$ cat src/rtl/pkt_serializer_if.sv
// Packet-load and serial-line signal bundle for pkt_serializer.
// master = packet source / line consumer, slave = the serializer itself.
interface pkt_serializer_if #(
    parameter int MAX_W = 99,
    parameter int LEN_W = 7
);
    logic             load_valid;
    logic             load_ready;
    logic [MAX_W-1:0] load_data;
    logic [LEN_W-1:0] load_len;
    logic             abort;
    logic             bit_out;
    logic             bit_valid;
    logic             stuffed;
    logic             busy;
    logic             done;

    modport master (
        output load_valid, load_data, load_len, abort,
        input  load_ready, bit_out, bit_valid, stuffed, busy, done
    );

    modport slave (
        input  load_valid, load_data, load_len, abort,
        output load_ready, bit_out, bit_valid, stuffed, busy, done
    );
endinterface

$ cat src/rtl/pkt_serializer.sv
// Variable-length packet to 1-bit serial converter; optional USB bit stuffing under BITSTUFF_EN.
// Latency: first bit one cycle after accept, L (+stuff) back-to-back line cycles per packet.
// Backpressure: load_ready only in IDLE or on the final data bit with no stuff owed; abort drops it.
module pkt_serializer #(
    parameter int MAX_W     = 99,
    parameter int LEN_W     = 7,
    parameter bit MSB_FIRST = 1'b1
) (
    input  logic            clk,
    input  logic            rst_b,
    pkt_serializer_if.slave bus
);
    typedef enum logic [1:0] {
        ST_IDLE  = 2'd0,
        ST_SEND  = 2'd1
`ifdef BITSTUFF_EN
        ,
        ST_STUFF = 2'd2
`endif
    } state_t;

    state_t           r_state;
    state_t           w_next_state;
    logic [MAX_W-1:0] r_shift;
    logic [LEN_W-1:0] r_rem;

    logic [LEN_W-1:0] w_eff_len;
    logic [MAX_W-1:0] w_aligned;
    logic [MAX_W-1:0] w_shifted;
    logic             w_cur_bit;
    logic             w_send;
    logic             w_in_stuff;
    logic             w_last;
    logic             w_stuff_owed;
    logic             w_load_ready;
    logic             w_accept;
    logic             w_eff_nonzero;

    // Oversized lengths are clamped; a zero length is accepted and dropped.
    always_comb begin
        w_eff_len = bus.load_len;
        if (bus.load_len > LEN_W'(MAX_W)) begin
            w_eff_len = LEN_W'(MAX_W);
        end
    end

    assign w_eff_nonzero = (w_eff_len != '0);

    // MSB-first left-aligns the packet so the next bit is always at the top.
    assign w_aligned = MSB_FIRST ? (bus.load_data << (MAX_W - int'(w_eff_len)))
                                 : bus.load_data;
    assign w_shifted = MSB_FIRST ? (r_shift << 1) : (r_shift >> 1);
    assign w_cur_bit = MSB_FIRST ? r_shift[MAX_W-1] : r_shift[0];

    assign w_send = (r_state == ST_SEND);
    assign w_last = w_send && (r_rem == LEN_W'(1));

`ifdef BITSTUFF_EN
    logic [2:0] r_ones;

    assign w_in_stuff   = (r_state == ST_STUFF);
    // Sixth consecutive one on the line forces a stuffed zero next cycle.
    assign w_stuff_owed = w_send && w_cur_bit && (r_ones == 3'd5);

    always_ff @(posedge clk or negedge rst_b) begin
        if (!rst_b) begin
            r_ones <= 3'd0;
        end else if (bus.abort || w_accept || w_in_stuff) begin
            r_ones <= 3'd0;
        end else if (w_send) begin
            r_ones <= w_cur_bit ? (r_ones + 3'd1) : 3'd0;
        end
    end
`else
    assign w_in_stuff   = 1'b0;
    assign w_stuff_owed = 1'b0;
`endif

    assign w_load_ready = ~bus.abort && ((r_state == ST_IDLE) || (w_last && !w_stuff_owed));
    assign w_accept     = bus.load_valid && w_load_ready;

    always_ff @(posedge clk or negedge rst_b) begin
        if (!rst_b) begin
            r_state <= ST_IDLE;
        end else begin
            r_state <= w_next_state;
        end
    end

    always_comb begin
        w_next_state = r_state;
        case (r_state)
            ST_IDLE: begin
                if (w_accept && w_eff_nonzero) begin
                    w_next_state = ST_SEND;
                end
            end
            ST_SEND: begin
`ifdef BITSTUFF_EN
                if (w_stuff_owed) begin
                    w_next_state = ST_STUFF;
                end else
`endif
                if (w_last) begin
                    w_next_state = (w_accept && w_eff_nonzero) ? ST_SEND : ST_IDLE;
                end
            end
`ifdef BITSTUFF_EN
            ST_STUFF: begin
                w_next_state = (r_rem == '0) ? ST_IDLE : ST_SEND;
            end
`endif
            default: w_next_state = ST_IDLE;
        endcase
        if (bus.abort) begin
            w_next_state = ST_IDLE;
        end
    end

    always_ff @(posedge clk or negedge rst_b) begin
        if (!rst_b) begin
            r_shift <= '0;
            r_rem   <= '0;
        end else if (bus.abort) begin
            r_rem   <= '0;
        end else if (w_accept) begin
            r_shift <= w_aligned;
            r_rem   <= w_eff_len;
        end else if (w_send) begin
            r_shift <= w_shifted;
            r_rem   <= r_rem - LEN_W'(1);
        end
    end

    assign bus.load_ready = w_load_ready;
    assign bus.bit_valid  = w_send || w_in_stuff;
    assign bus.bit_out    = w_send && w_cur_bit;
    assign bus.stuffed    = w_in_stuff;
    assign bus.busy       = (r_state != ST_IDLE);
    assign bus.done       = (w_last && !w_stuff_owed) || (w_in_stuff && (r_rem == '0));
endmodule

$ cat src/flat_wrapper.sv
// flat-port wrapper written by rule: the top's interface ports become plain ports
module pkt_serializer_flat 
#(
    parameter int MAX_W     = 99,
    parameter int LEN_W     = 7,
    parameter bit MSB_FIRST = 1'b1
)
  (clk, rst_b, bus_load_valid, bus_load_data, bus_load_len, bus_abort, bus_load_ready, bus_bit_out, bus_bit_valid, bus_stuffed, bus_busy, bus_done);
  pkt_serializer_if #(.MAX_W(MAX_W), .LEN_W(LEN_W)) bus_i ();
  input  logic clk;
  input  logic rst_b;
  input wire logic [$bits(bus_i.load_valid)-1:0] bus_load_valid;
  input wire logic [$bits(bus_i.load_data)-1:0] bus_load_data;
  input wire logic [$bits(bus_i.load_len)-1:0] bus_load_len;
  input wire logic [$bits(bus_i.abort)-1:0] bus_abort;
  output wire logic [$bits(bus_i.load_ready)-1:0] bus_load_ready;
  output wire logic [$bits(bus_i.bit_out)-1:0] bus_bit_out;
  output wire logic [$bits(bus_i.bit_valid)-1:0] bus_bit_valid;
  output wire logic [$bits(bus_i.stuffed)-1:0] bus_stuffed;
  output wire logic [$bits(bus_i.busy)-1:0] bus_busy;
  output wire logic [$bits(bus_i.done)-1:0] bus_done;
  assign bus_i.load_valid = bus_load_valid;
  assign bus_i.load_data = bus_load_data;
  assign bus_i.load_len = bus_load_len;
  assign bus_i.abort = bus_abort;
  assign bus_load_ready = bus_i.load_ready;
  assign bus_bit_out = bus_i.bit_out;
  assign bus_bit_valid = bus_i.bit_valid;
  assign bus_stuffed = bus_i.stuffed;
  assign bus_busy = bus_i.busy;
  assign bus_done = bus_i.done;
  pkt_serializer #(.MAX_W(MAX_W), .LEN_W(LEN_W), .MSB_FIRST(MSB_FIRST)) u_core (.clk(clk), .rst_b(rst_b), .bus(bus_i));
endmodule
$ cat config.mk
export PLATFORM = asap7
export DESIGN_NAME = pkt_serializer_flat
export DESIGN_NICKNAME = d
export VERILOG_FILES = /design/src/rtl/pkt_serializer_if.sv /design/src/rtl/pkt_serializer.sv /design/src/flat_wrapper.sv
export SDC_FILE = /design/constraint.sdc
export NUM_CORES = 1
export LEC_CHECK = 0
export BUFFER_PORTS_ARGS = -buffer_cell BUFx4_ASAP7_75t_R
export CAP_MARGIN = 15
export CORE_MARGIN = 1
export CORE_UTILIZATION = 55
export CORNER = BC
export CTS_BUF_LIST = BUFx16f_ASAP7_75t_R
export DETAILED_ROUTE_END_ITERATION = 12
export PLACE_DENSITY = 0.82
export SYNTH_ARGS = -nofsm -noshare
export SYNTH_HDL_FRONTEND = slang
export SYNTH_SLANG_ARGS = --single-unit
$ cat constraint.sdc
# times in ps, capacitances in fF
create_clock -name clk -period 260 [get_ports clk]
set_input_delay 0 -clock clk [delete_from_list [all_inputs] [get_ports clk]]
set_output_delay 0 -clock clk [all_outputs]
set_load 1 [all_outputs]
Yosys cells after proc, flatten, opt, wreduce, memory -nomap -nowiden --
Index checks and enable logic that the tools add are counted.
Word-level totals: register bits after elaboration 108, bits of input ports 110, output and inout port bits 6, logic and storage cells 36
Cells by class: $add $sub $neg 2, order comparisons 1, eq/ne operators 4, shifts and indexed selects 1, muxes and demuxes 11, bitwise logic cells 1, reduce and logical (&&, ||, !) cells 13
Operators by type and width (number):
- 99-bit two-way mux | 2
- 99-bit by 32-bit left shift with 99-bit output | 1
- 7-bit two-way mux | 4
- 7-bit by 7-bit subtractor with 8-bit output, first input constant | 1
- 7-bit by 1-bit == test with 1-bit output, second input constant | 1
- 7-bit > comparator, second input constant | 1
- 7-bit nonzero test | 1
- 7-bit by 1-bit subtractor with 7-bit output, second input constant | 1
- 2-bit two-way mux | 3
- 3-bit inequality test, second input constant | 2
- 1-bit logical AND | 5
- 2-bit case mux with 2 select lines | 1
- 2-bit AND reduction | 2
- 2-bit nonzero test | 2
- 3-bit nonzero test | 1
- 2-bit by 1-bit == test with 1-bit output, second input constant | 1
- 2-bit zero test | 1
- 1-bit logical OR | 1
- 1-bit two-way mux | 1
- 1-bit NOT | 1

Logic depth before layout (Yosys ltp) --
Gate-level depths: netlist (run 1).
depth after elaboration 10, depth in mapped cells 13, mapped depth without buffers 9

Least setup slack after synthesis (run 1) --
OpenSTA, ideal clock, no wires.
path type register to register, from register u_core.r_rem[3], to register u_core.r_shift[18], setup time 14.7 ps, arrival 263.9 ps, data required time 245.3 ps, slack -18.6 ps, stages on the path, launching flop included 10, path buffers 2, clock period less this slack 278.6 ps, cells stage by stage DFFASRHQNx1 AND4x1 AND4x1 OR2x2 AND3x1 BUFx2 AND3x1 BUFx2 AO221x1 OA21x2
On the way: longest elaborated chain between the ends 7, elaborated cells on any way between the ends 8, classes of those cells 1 x eq/ne; 1 x mux; 6 x reduce/logical
RTL lines:
- start: declaration | line pkt_serializer.sv:25 | logic [LEN_W-1:0] r_rem;
- start signal: assignment | line pkt_serializer.sv:128 | r_rem <= w_eff_len;
- start signal: assignment | line pkt_serializer.sv:131 | r_rem <= r_rem - LEN_W'(1);
- 7-bit by 1-bit == test with 1-bit output (*) | line pkt_serializer.sv:56 | assign w_last = w_send && (r_rem == LEN_W'(1));
- 1-bit logical AND (*) | line pkt_serializer.sv:56
- 1-bit logical OR (*) | line pkt_serializer.sv:79 | assign w_load_ready = ~bus.abort && ((r_state == ST_IDLE) || (w_last && !w_stuff_owed));
- 1-bit logical AND (*) | line pkt_serializer.sv:79
- 1-bit logical AND (*) | line pkt_serializer.sv:80 | assign w_accept = bus.load_valid && w_load_ready;
- 2-bit nonzero test (no line)
- 2-bit AND reduction (no line)
- end signal: assignment | line pkt_serializer.sv:127 | r_shift <= w_aligned;
- end signal: assignment | line pkt_serializer.sv:130 | r_shift <= w_shifted;
- end: declaration | line pkt_serializer.sv:24 | logic [MAX_W-1:0] r_shift;
Mark *: on every way between the ends. The rest lies on a longest branch, timed or not. A chain may end at the register's enable or synchronous reset.

Final worst setup path (run 1) --
from register u_core.r_rem[5], to register u_core.r_shift[37]
Same word-level chain as after synthesis.

==> metrics, run 1 <==
outcome finished, violations left; CORE AREA roughly 420 um2; P_sw between 1.5 and 2 mW; Final WS setup 1.78 ps; total track usage between 15 and 20%; Final Net Count around 2.5k; DR WL/cell between 3 and 4 um; Fmax achieved about 3.9 GHz; Req. time, crit path roughly 290 ps; post-synthesis sequential element count ~110; crit path DAT 284 ps; initial core utilization 55.6%; vias per cell ~10; 1st-pass router iterations 7; critical path depth in cells 8; DR iter-0 viols 1097; GRT Residual Overflow 0; WL final about 8000 um; number of H-tree levels 3; Die Y-Extent 22.7 um; Post-Syn Area between 200 and 250 um2; CP Max Fanout 13; setup TNS 0 ps; RD Place Congestion roughly 0.70; leading cell types in the layout, fill and taps excluded BUFx3 (240), AO21x1 (212), OA21x2 (167); synth-to-layout area growth 17.0%; width of the die ~23 um; Pint between 2 and 2.5 mW; fraction of registers with async set/reset 100%; delay-heaviest family, CP simple AND/OR/NAND/NOR gates; Yosys warning total 1; total number of vias roughly 24k; share of post-route cells with drive strength above 1 45.4%; Tightest Pin Transition between 300 and 400 ps; IO Port Bufs 114; pin count of the biggest net entering global routing 93; worst path bufs/invs 1; Power, Total about 3.7 mW; DRT antenna net count 0; worst stage delay on the critical path around 43 ps; vias in the first global route 21.1k; Reg clk slew, reported paths about 14 ps; HP Class input pin to asynchronous set/reset pin; first-pass GRT wire length about 12000 um; Worst Setup End Kind flop; Period minus WS final 258 ps; Ports around 120; FP Rows 76; TritonCTS clock tree done; Final Cycle Share 99.3%; Synth Instances around 2.0k; final std cells w/o fill 2519; Min Hold Slack -1.87 ps; worst IR drop on VDD 0.00712 V; CP Class flop to flop; clk_skew between 5 and 6 ps; TritonCTS sink count 107; Clk pwr share between 10% and 20%; Crit-path slowest cell DFFASRHQNx1; DP Cell Count 2497; DP HPWL about 6300 um; Flop pwr share between 20% and 30%; endpoints failing setup 0; Sw Share 40.0%; Root Buffer BUFx16f; Fill cells roughly 2.2k; max-slew violation count 11; failing checks negative hold slack, max-slew violations; critical-path cell list AND4x1 > AND4x1 > OR2x2 > AND3x4 > NAND2x1 > OA211x2 > INVx1 > OA211x2; worst r2r path cells 8; post-synthesis sequential area ratio 17.2%; Max Cap Viol 0; n_diodes 0; Place WS -25.8 ps; Mean Syn Cell Area between 0.1 and 0.15 um2; final hold violation count 1; residual DRC count 0; PwrDens 13600 nW/um2; commonest non-fill, non-tap cell in the layout BUFx3; worst-skew pair later-pin latency 41 ps; Max-slew headroom -1.12%; Clock Tree Buf Depth 2; synth unique cells 48; Num CTS Buffers 9; ys flop type DFFASRHQNx1; leakage about 170 nW; die area slightly above 500 um2; Worst setup SP type flop; Logic pwr share 59.6%
## flip-flops by register name, summed over array words and instances (netlist names)
signal,flops
u_core.r_rem,7
u_core.r_shift,99
u_core.r_state,1
## worst register-to-register path, stage delays in order, from the launching register on
cell         delay [ps]
DFFASRHQNx1          43
AND4x1               27
AND4x1               25
OR2x2                17
AND3x4               29
NAND2x1              33
OA211x2              44
INVx1                 6
OA211x2              19
## cell families (layout without fill, tap and decap cells)
logic type	count (synthesis)	count (layout)	share of synthesized area [%]
other	2	108	0.0371
and+or+nand+nor	707	707	27.7
AOI/OAI and AO/OA	901	901	45.5
xor gates and xnor gates	5	5	0.341
DFF	107	107	17.2
buffers and inverters	320	539	9.18
## Yosys cell counts (3+ instances only)
master / count / share of area (%)
AO21x1: 214 / 7.9
BUFx2: 197 / 6.1
OA21x2: 167 / 7.2
AND2x2: 138 / 5.1
OR3x1: 136 / 5.1
DFFASRHQNx1: 107 / 17
OA211x2: 101 / 5.0
AO221x1: 96 / 5.9
AND3x1: 93 / 3.5
INVx1: 90 / 1.7
OR2x2: 89 / 3.3
NAND2x1: 84 / 3.1
OR4x1: 64 / 2.8
OA22x2: 60 / 3.7
AO32x1: 44 / 2.2
AND4x1: 41 / 1.8
AOI21x1: 41 / 2.0
OAI21x1: 40 / 2.0
AO22x1: 36 / 2.0
NOR2x1: 33 / 1.2
BUFx3: 23 / 0.85
NAND3x1: 20 / 1.4
AO33x2: 18 / 1.1
AOI22x1: 18 / 1.1
AOI211x1: 15 / 1.1
AO222x2: 9 / 0.67
OAI22x1: 8 / 0.50
AOI221x1: 7 / 0.61
BUFx6f: 7 / 0.43
AO211x2: 6 / 0.59
OA31x2: 5 / 0.46
AO31x2: 4 / 0.40
OA222x2: 4 / 0.30
XNOR2x2: 4 / 0.27
NOR3x1: 3 / 0.20
OA221x2: 3 / 0.30
## stage by stage
| step | hold slack, ps | utilization (%) | instance area (um2) |
|---|---|---|---|
| after floorplan | -16.9 | - | 241 |
| after global placement | 11.4 | 63.9 | 270 |
| after detailed placement | 11.6 | 63.9 | 270 |
| after CTS | 2.00 | 65.0 | 275 |
| after global routing | 2.53 | 65.1 | 275 |
| final | -1.87 | 65.1 | 275 |
## path summary, 6_finish.rpt
path	to	slack, ps	startpoint
hold reg to reg	u_core.r_shift[53]$_DFFE_PN0P_	39	u_core.r_shift[53]$_DFFE_PN0P_
min in group clk	u_core.r_state[0]$_DFFE_PN0P_	2	bus_abort
max in group asynchronous	u_core.r_shift[41]$_DFFE_PN0P_	181	rst_b
hold / removal	u_core.r_shift[98]$_DFFE_PN0P_	-2	rst_b
setup / recovery	u_core.r_shift[37]$_DFFE_PN0P_	2	u_core.r_rem[5]$_DFFE_PN0P_
setup reg to reg	u_core.r_shift[37]$_DFFE_PN0P_	2	u_core.r_rem[5]$_DFFE_PN0P_
## metal layers
layer | vias to the layer above | part of all wire, % | wire length (um) | global-route usage (%)
M5 | 9 | 5.0 | 396 | 5.43
M4 | 393 | 20 | 1600 | 6.04
M7 | - | 0 | 0 | 0
M6 | 0 | 0.14 | 11 | 0
M2 | 12545 | 27 | 2150 | 40.1
M1 | 8365 | - | - | -
M3 | 3187 | 48 | 3810 | 36.4
## layout make-up
cell class,instances,area [um2],area share [%]
clock inverter,7,1.44,0.524
multi-input combinational,1613,174,63.1
inverter,91,3.99,1.45
tie,108,4.72,1.72
timing repair buffer,432,43.6,15.8
tap,152,4.43,1.61
clock buffer,9,2.89,1.05
sequential,107,40.6,14.7
## power by group through the flow
stage | Combinational, mW | Sequential [mW] | Clock (mW)
floorplan | 1.63 | 0.880 | 0
global placement | 2.14 | 0.891 | 0
detailed placement | 2.17 | 0.894 | 0
CTS | 2.18 | 0.884 | 0.624
global route | 2.27 | 0.893 | 0.644
finish | 2.23 | 0.886 | 0.628
## repair_timing
action                     CTS  global route
setup buffers                0             1
hold endpoints to repair    12             0
hold buffers                 5             0
setup endpoints to repair    2            27
pin swaps                    0             1
gates resized for setup      2             4
No activity file was read; power rests on OpenSTA's default activity.
==> run 2, diff against run 1 <==
--- a/config.mk
+++ b/config.mk
@@ -5,6 +5,7 @@
 export SDC_FILE = /design/constraint.sdc
 export NUM_CORES = 1
 export LEC_CHECK = 0
+export ABC_AREA = 1
 export BUFFER_PORTS_ARGS = -buffer_cell BUFx4_ASAP7_75t_R
 export CAP_MARGIN = 15
 export CORE_MARGIN = 1
@@ -12,7 +13,7 @@
 export CORNER = BC
 export CTS_BUF_LIST = BUFx16f_ASAP7_75t_R
 export DETAILED_ROUTE_END_ITERATION = 12
-export PLACE_DENSITY = 0.82
+export PLACE_DENSITY = 0.79
 export SYNTH_ARGS = -nofsm -noshare
 export SYNTH_HDL_FRONTEND = slang
 export SYNTH_SLANG_ARGS = --single-unit
==> constraint.sdc (replaced) <==
# times in ps, capacitances in fF
create_clock -name clk -period 275 [get_ports clk]
set_input_delay 0 -clock clk [delete_from_list [all_inputs] [get_ports clk]]
set_output_delay 0 -clock clk [all_outputs]
set_load 1 [all_outputs]
==> run 2 against run 1 <==
Compared with the run above:
- the run ends with negative hold slack unresolved
- critical path depth up 2
- sequential share of layout area up 0.57 points
- die area up 1.2%
- largest cell class unchanged
- clock power down 14%
- highest routed layer is now M5
- clock-buffer cell count unchanged
- synthesized cell count down 0.34%
- sequential power up 2.3%
==> metrics, run 2 <==
delay-heaviest family, CP simple AND/OR/NAND/NOR gates; DP HPWL 5250 um (-17%); worst-skew pair later-pin latency 40 ps (-2 ps); CORE AREA 427 um2 (+0.79%); synth unique cells 35 (-27%); RD Place Congestion 0.632 (-9.6%); pin count of the biggest net entering global routing 62 (-33%); total track usage 14.4% (-3.6 points); Clk pwr share 16.0% (-0.7 points); WL final 6350 um (-20%); placed inst area 261 um2 (-3.6%); critical-path cell list AND4x1 > AND5x2 > OA21x2 > NAND2x2 > NOR2x2 > INVx2 > BUFx6f > AOI21x1 > OAI21x1 > AOI22x1; width of the die 22.8 um (+0.61%); Yosys warning total 1 (unchanged); post-synth top area share 17.8% (+0.56 points); Clock Tree Buf Depth 2 (unchanged); Sw Share 45.2% (+5.2 points); Max-slew headroom 43.7% (+45 points); Final Net Count 2329 (-5.8%); M2 WL 2260 um (+4.8%); outcome finished, violations left; FF-to-FF End u_core.r_shift[46]$_DFFE_PN0P_; residual DRC count 0 (unchanged); leakage 151 nW (-11%); Root Buffer BUFx16f; n_diodes 0 (unchanged); Place WS 3.61 ps (+29.4 ps); worst IR drop on VDD 0.00644 V (-9.6%); main combinational cell family by area after synthesis compound AO/OA/AOI/OAI gates; PwrDens 12800 nW/um2 (-5.8%); first-pass GRT wire length 9740 um (-17%); count leader, synth AOI21x1; Ports 116 (unchanged); adder-cell share of the synthesized area 0% (unchanged); ys flop type DFFASRHQNx1; design area 265 um2 (-3.7%); WL M4 977 um (-39%); Logic pwr share 57.4% (-2.2 points); post-synthesis sequential element count 107 (unchanged); M3 wire length 2990 um (-21%); XOR/XNOR Fraction of Synth Area 0.269% (-0.072 points); CP Max Fanout 17 (+4); TritonCTS sink count 107 (unchanged); Worst setup SP type flop; number of H-tree levels 3 (unchanged); post-synthesis sequential area ratio 17.0% (-0.23 points); Max Cap Viol 0 (unchanged); GRT Residual Overflow 0 (unchanged); clk_skew 2.99 ps (-2.10 ps); Num CTS Buffers 9 (unchanged); Req. time, crit path 299 ps (+14 ps); Crit-path slowest cell DFFASRHQNx1; initial core utilization 55.9% (+0.31 points); leading cell types in the layout, fill and taps excluded AOI21x1 (364), OAI21x1 (359), NAND2x1 (214); DR WL/cell 2.67 um (-15%); Die Y-Extent 22.8 um (+0.61%); worst r2r path cells 10 (+2); Worst Setup End Kind flop; P_sw 1.54 mW (+2.4%); final hold violation count 1 (unchanged); number of flip-flops in the largest register 99 (unchanged); Min Hold Slack -0.579 ps (+1.29 ps); Fill cells 2261 (+4.1%); worst stage delay on the critical path 49 ps (+6 ps); Mean Syn Cell Area 0.117 um2 (+1.7%); Final WS setup 10.4 ps (+8.57 ps); Fmax achieved 3.78 GHz (-2.4%); commonest non-fill, non-tap cell in the layout AOI21x1; crit path DAT 289 ps (+5 ps); share of post-route cells with drive strength above 1 24.3% (-21 points); FP Rows 76 (unchanged); Area contributors post-synth AOI21x1 (18%), OAI21x1 (18%), DFFASRHQNx1 (17%); DRT antenna net count 0 (unchanged); Period minus WS final 265 ps (+6.43 ps); Reg with most FFs u_core.r_shift; Synth Instances 2035 (-0.34%); failing checks negative hold slack; TritonCTS clock tree done; DP Cell Count 2355 (-5.7%); Synth top cells by count AOI21x1 (364), OAI21x1 (359), NAND2x1 (215); biggest regs u_core.r_shift x99, u_core.r_rem x7, u_core.r_state x1; Reg clk slew, reported paths 11 ps (-3 ps); vias per cell 8.50 (-13%); fraction of registers with async set/reset 100% (unchanged); Flop pwr share 26.7% (+3.1 points); setup TNS 0 ps (unchanged); r2r startpoint u_core.r_rem[3]$_DFFE_PN0P_; reg2reg setup slack 10 ps (+9 ps); vias in the first global route 17.6k (-17%); Synth area leader AOI21x1; RSZ-0062 raised after global routing false; synth-to-layout area growth 11.1%; HP Class input pin to asynchronous set/reset pin; fin util 62.1% (-2.9 points); endpoints failing setup 0 (unchanged); max-slew violation count 0 (-11); total number of vias 20.2k (-18%); Tightest Pin Transition 180 ps (-144 ps); Pint 1.86 mW (-17%); IO Port Bufs 114 (unchanged); die area 521 um2 (+1.2%); 1st-pass router iterations 4 (-3); Final Cycle Share 96.2% (-3.1 points); DR iter-0 viols 436 (-60%); post-synthesis compound-gate area fraction 49.4% (+3.9 points); post-synthesis simple-gate area fraction 25.5% (-2.2 points); Power, Total 3.40 mW (-9.4%); CP Class flop to flop; final std cells w/o fill 2376 (-5.7%); worst path bufs/invs 2 (+1); Post-Syn Area 239 um2 (+1.3%)
run 2: cell types whose count changed after synthesis, sizes merged, moves of 94 or more:
| cell | change |
|---|---|
| AO221 | -94 |
| OA211 | -101 |
| NAND2 | +130 |
| OAI21 | +319 |
| AOI21 | +323 |
| OR3 | -122 |
| AO21 | -101 |
run 2: worst reg2reg max path, stage by stage (launching register included):
cell	delay (ps)
DFFASRHQNx1	49
AND4x1	30
AND5x2	30
OA21x2	21
NAND2x2	12
NOR2x2	22
INVx2	12
BUFx6f	19
AOI21x1	30
OAI21x1	14
AOI22x1	13
run 2: timing repair:
item,4_1_cts,5_1_grt
endpoints found under the setup margin,0,50
setup buffers,0,1
hold buffers,2,0
resized for setup,0,4
hold endpoints to repair,40,0
run 2: worst max path at each step:
stage                                endpoint  cells past startpoint  slack (ps)                         from
2_1_floorplan  u_core.r_shift[47]$_DFFE_PN0P_                     10          18  u_core.r_rem[2]$_DFFE_PN0P_
3_3_place_gp   u_core.r_shift[96]$_DFFE_PN0P_                     15           5              bus_load_len[4]
3_5_place_dp   u_core.r_shift[96]$_DFFE_PN0P_                     15           4              bus_load_len[4]
4_1_cts        u_core.r_shift[98]$_DFFE_PN0P_                     10           9  u_core.r_rem[3]$_DFFE_PN0P_
5_1_grt        u_core.r_shift[47]$_DFFE_PN0P_                     10           7  u_core.r_rem[3]$_DFFE_PN0P_
6_report       u_core.r_shift[46]$_DFFE_PN0P_                     10          10  u_core.r_rem[3]$_DFFE_PN0P_
run 2: power by group through the flow:
| stage | registers, mW | clock network [mW] | logic, mW |
|---|---|---|---|
| CTS | 0.904 | 0.540 | 1.92 |
| finish | 0.906 | 0.543 | 1.95 |
| global placement | 0.911 | 0 | 1.89 |
| global route | 0.912 | 0.556 | 2.01 |
| floorplan | 0.900 | 0 | 1.60 |
| detailed placement | 0.912 | 0 | 1.91 |
run 2: kinds of logic (layout without fill, tap and decap cells):
family	after synthesis	in the layout
AO/OA/AOI/OAI	1041	1041
XOR/XNOR	4	4
flip-flops	107	107
AND/OR/NAND/NOR	607	607
other	2	108
buffers and inverters	274	357
run 2: area by class of cell:
type | count | area, um2 | share of cell area, %
clock buffers | 9 | 2.89 | 1.09
tie cells | 108 | 4.72 | 1.78
multi-input cells | 1652 | 180 | 67.8
well taps | 152 | 4.43 | 1.67
flip-flops and latches | 107 | 40.6 | 15.3
repair buffers | 246 | 27.9 | 10.5
inverters | 95 | 4.37 | 1.65
clock inverters | 7 | 0.452 | 0.170
run 2: metal layers:
metal | part of all wire (%) | global-route usage [%] | up-vias
M2 | 36 | 36.1 | 11097
M3 | 47 | 27.4 | 1623
M7 | 0 | 0 | -
M5 | 2.1 | 2.20 | 0
M1 | - | - | 7369
M6 | 0 | 0 | 0
M4 | 15 | 4.76 | 104
==> run 3, diff against run 2 <==
--- a/config.mk
+++ b/config.mk
@@ -14,6 +14,7 @@
 export CTS_BUF_LIST = BUFx16f_ASAP7_75t_R
 export DETAILED_ROUTE_END_ITERATION = 12
 export PLACE_DENSITY = 0.79
+export SKIP_LAST_GASP = 1
 export SYNTH_ARGS = -nofsm -noshare
 export SYNTH_HDL_FRONTEND = slang
 export SYNTH_SLANG_ARGS = --single-unit
==> constraint.sdc (replaced) <==
# times in ps, capacitances in fF
create_clock -name clk -period 275 [get_ports clk]
set_input_delay 0 -clock clk [delete_from_list [all_inputs] [get_ports clk]]
set_output_delay 0 -clock clk [all_outputs]
set_load 0.5 [all_outputs]
==> run 3 against run 2 <==
Compared with the run above:
- the run now ends clean
- routed wire length about the same
- critical endpoint unchanged
- design area is essentially flat
- sequential share of layout area about the same
- critical path depth unchanged
- utilization is essentially flat
==> metrics, run 3 (synthesis results as in run 2) <==
placed inst area 261 um2 (unchanged); worst-skew pair later-pin latency 40 ps (about the same); DP HPWL 5250 um (unchanged); share of post-route cells with drive strength above 1 24.3% (-0.045 points); design area 265 um2 (about the same); GRT Residual Overflow 0 (unchanged); Flop pwr share 26.7% (about the same); crit path DAT 295 ps (+6 ps); CP Class flop to flop; 1st-pass router iterations 4 (unchanged); DRT antenna net count 0 (unchanged); commonest non-fill, non-tap cell in the layout AOI21x1; WL final 6350 um (about the same); HP Class input pin to asynchronous set/reset pin; outcome finished, final reports clean; DR WL/cell 2.67 um (about the same); DP Cell Count 2355 (unchanged); Fill cells 2260 (-0.044%); Place WS 3.61 ps (unchanged); Sw Share 45.2% (about the same); total track usage 14.4% (unchanged); n_diodes 0 (unchanged); Tightest Pin Transition 164 ps (-16.4 ps); endpoints failing setup 0 (unchanged); M2 WL 2260 um (+0.22%); Final WS setup 5.05 ps (-5.31 ps); biggest regs u_core.r_shift x99, u_core.r_rem x7, u_core.r_state x1; IO Port Bufs 114 (unchanged); CORE AREA 427 um2 (unchanged); Reg with most FFs u_core.r_shift; vias in the first global route 17.6k (unchanged); Pint 1.86 mW (about the same); Fmax achieved 3.70 GHz (-2.0%); P_sw 1.54 mW (about the same); residual DRC count 0 (unchanged); Power, Total 3.40 mW (about the same); area of the multi-input gates 180 um2 (unchanged); Die Y-Extent 22.8 um (unchanged); die area 521 um2 (unchanged); Reg clk slew, reported paths 11 ps (about the same); WL M4 964 um (-1.3%); Final Net Count 2329 (unchanged); M3 wire length 2980 um (-0.20%); register area 40.6 um2 (unchanged); first-pass GRT wire length 9740 um (unchanged); vias per cell 8.53 (+0.39%); number of flip-flops in the largest register 99 (unchanged); Num CTS Buffers 9 (unchanged); width of the die 22.8 um (unchanged); pin count of the biggest net entering global routing 62 (unchanged); Logic pwr share 57.3% (about the same); Req. time, crit path 300 ps (about the same); final hold violation count 0 (-1); Ports 116 (unchanged); RD Place Congestion 0.632 (unchanged); Clk pwr share 16.0% (about the same); Final Cycle Share 98.2% (+1.9 points); Worst setup SP type flop; Period minus WS final 270 ps (+5.31 ps); Worst Setup End Kind flop; TritonCTS sink count 107 (unchanged); clk_skew 3.82 ps (+0.824 ps); leading cell types in the layout, fill and taps excluded AOI21x1 (364), OAI21x1 (359), NAND2x1 (214); setup TNS 0 ps (unchanged); TritonCTS clock tree done; total number of vias 20.3k (+0.39%); final std cells w/o fill 2376 (unchanged); FP Rows 76 (unchanged); fin util 62.1% (about the same); PwrDens 12800 nW/um2 (about the same); number of H-tree levels 3 (unchanged); leakage 151 nW (about the same); Max Cap Viol 0 (unchanged); Min Hold Slack 0.386 ps (+0.965 ps); max-slew violation count 0 (unchanged); RSZ-0062 raised after global routing true; synth-to-layout area growth 11.1% (about the same); DR iter-0 viols 455 (+4.4%); worst r2r path cells 10 (unchanged); CP Max Fanout 17 (unchanged); worst IR drop on VDD 0.00644 V (about the same); initial core utilization 55.9% (unchanged); Root Buffer BUFx16f; Clock Tree Buf Depth 2 (unchanged); Max-slew headroom 48.9% (+5.1 points)
## run 3: changes by cell type in the layout (fill, tap and decap cells not counted)
cell / previous run / this run
INVx1: 88 / 89
INVx2: 5 / 4
## run 3: path summary, 6_finish.rpt
path	to	from	slack (ps)
max	u_core.r_shift[46]$_DFFE_PN0P_	u_core.r_rem[3]$_DFFE_PN0P_	5
min	u_core.r_shift[11]$_DFFE_PN0P_	rst_b	0.4
max reg2reg	u_core.r_shift[46]$_DFFE_PN0P_	u_core.r_rem[3]$_DFFE_PN0P_	5
min reg2reg	u_core.r_shift[10]$_DFFE_PN0P_	u_core.r_shift[10]$_DFFE_PN0P_	40
min in group clk	u_core.r_state[0]$_DFFE_PN0P_	bus_abort	3
max in group asynchronous	u_core.r_shift[89]$_DFFE_PN0P_	rst_b	226
## run 3: power by group through the flow
stage | logic, mW | clock network, mW | registers, mW
5_1_grt | 2.01 | 0.556 | 0.912
6_report | 1.95 | 0.543 | 0.906
2_1_floorplan | 1.60 | 0 | 0.900
3_3_place_gp | 1.89 | 0 | 0.911
3_5_place_dp | 1.91 | 0 | 0.912
4_1_cts | 1.92 | 0.540 | 0.904
## run 3: layer usage
metal | global-route usage (%) | vias to the layer above | part of all wire, %
M6 | 0 | 0 | 0.22
M3 | 27.4 | 1638 | 47
M4 | 4.76 | 115 | 15
M7 | 0 | - | 0
M1 | - | 7369 | -
M5 | 2.20 | 6 | 2.0
M2 | 36.1 | 11144 | 36
## run 3: what timing repair did
action | 4_1_cts | 5_1_grt
setup buffers | 0 | 1
hold buffers | 2 | 0
endpoints found under the hold margin | 40 | 0
gates resized for setup | 0 | 3
setup endpoints to repair | 0 | 50
## run 3: critical path, cell delays in order (launching register included)
cell and delay [ps]:
DFFASRHQNx1 49, AND4x1 29, AND5x2 30, OA21x2 21, NAND2x2 11, NOR2x2 20, INVx1 17, BUFx6f 20
AOI21x1 18, OAI21x1 14, AOI22x1 13
## run 3: final cells by class
class	instances	share of cell area, %
multi-input combinational	1652	67.8
sequential	107	15.3
timing repair buffer	246	10.5
tie	108	1.78
tap	152	1.67
inverter	95	1.64
clock buffer	9	1.09
clock inverter	7	0.170
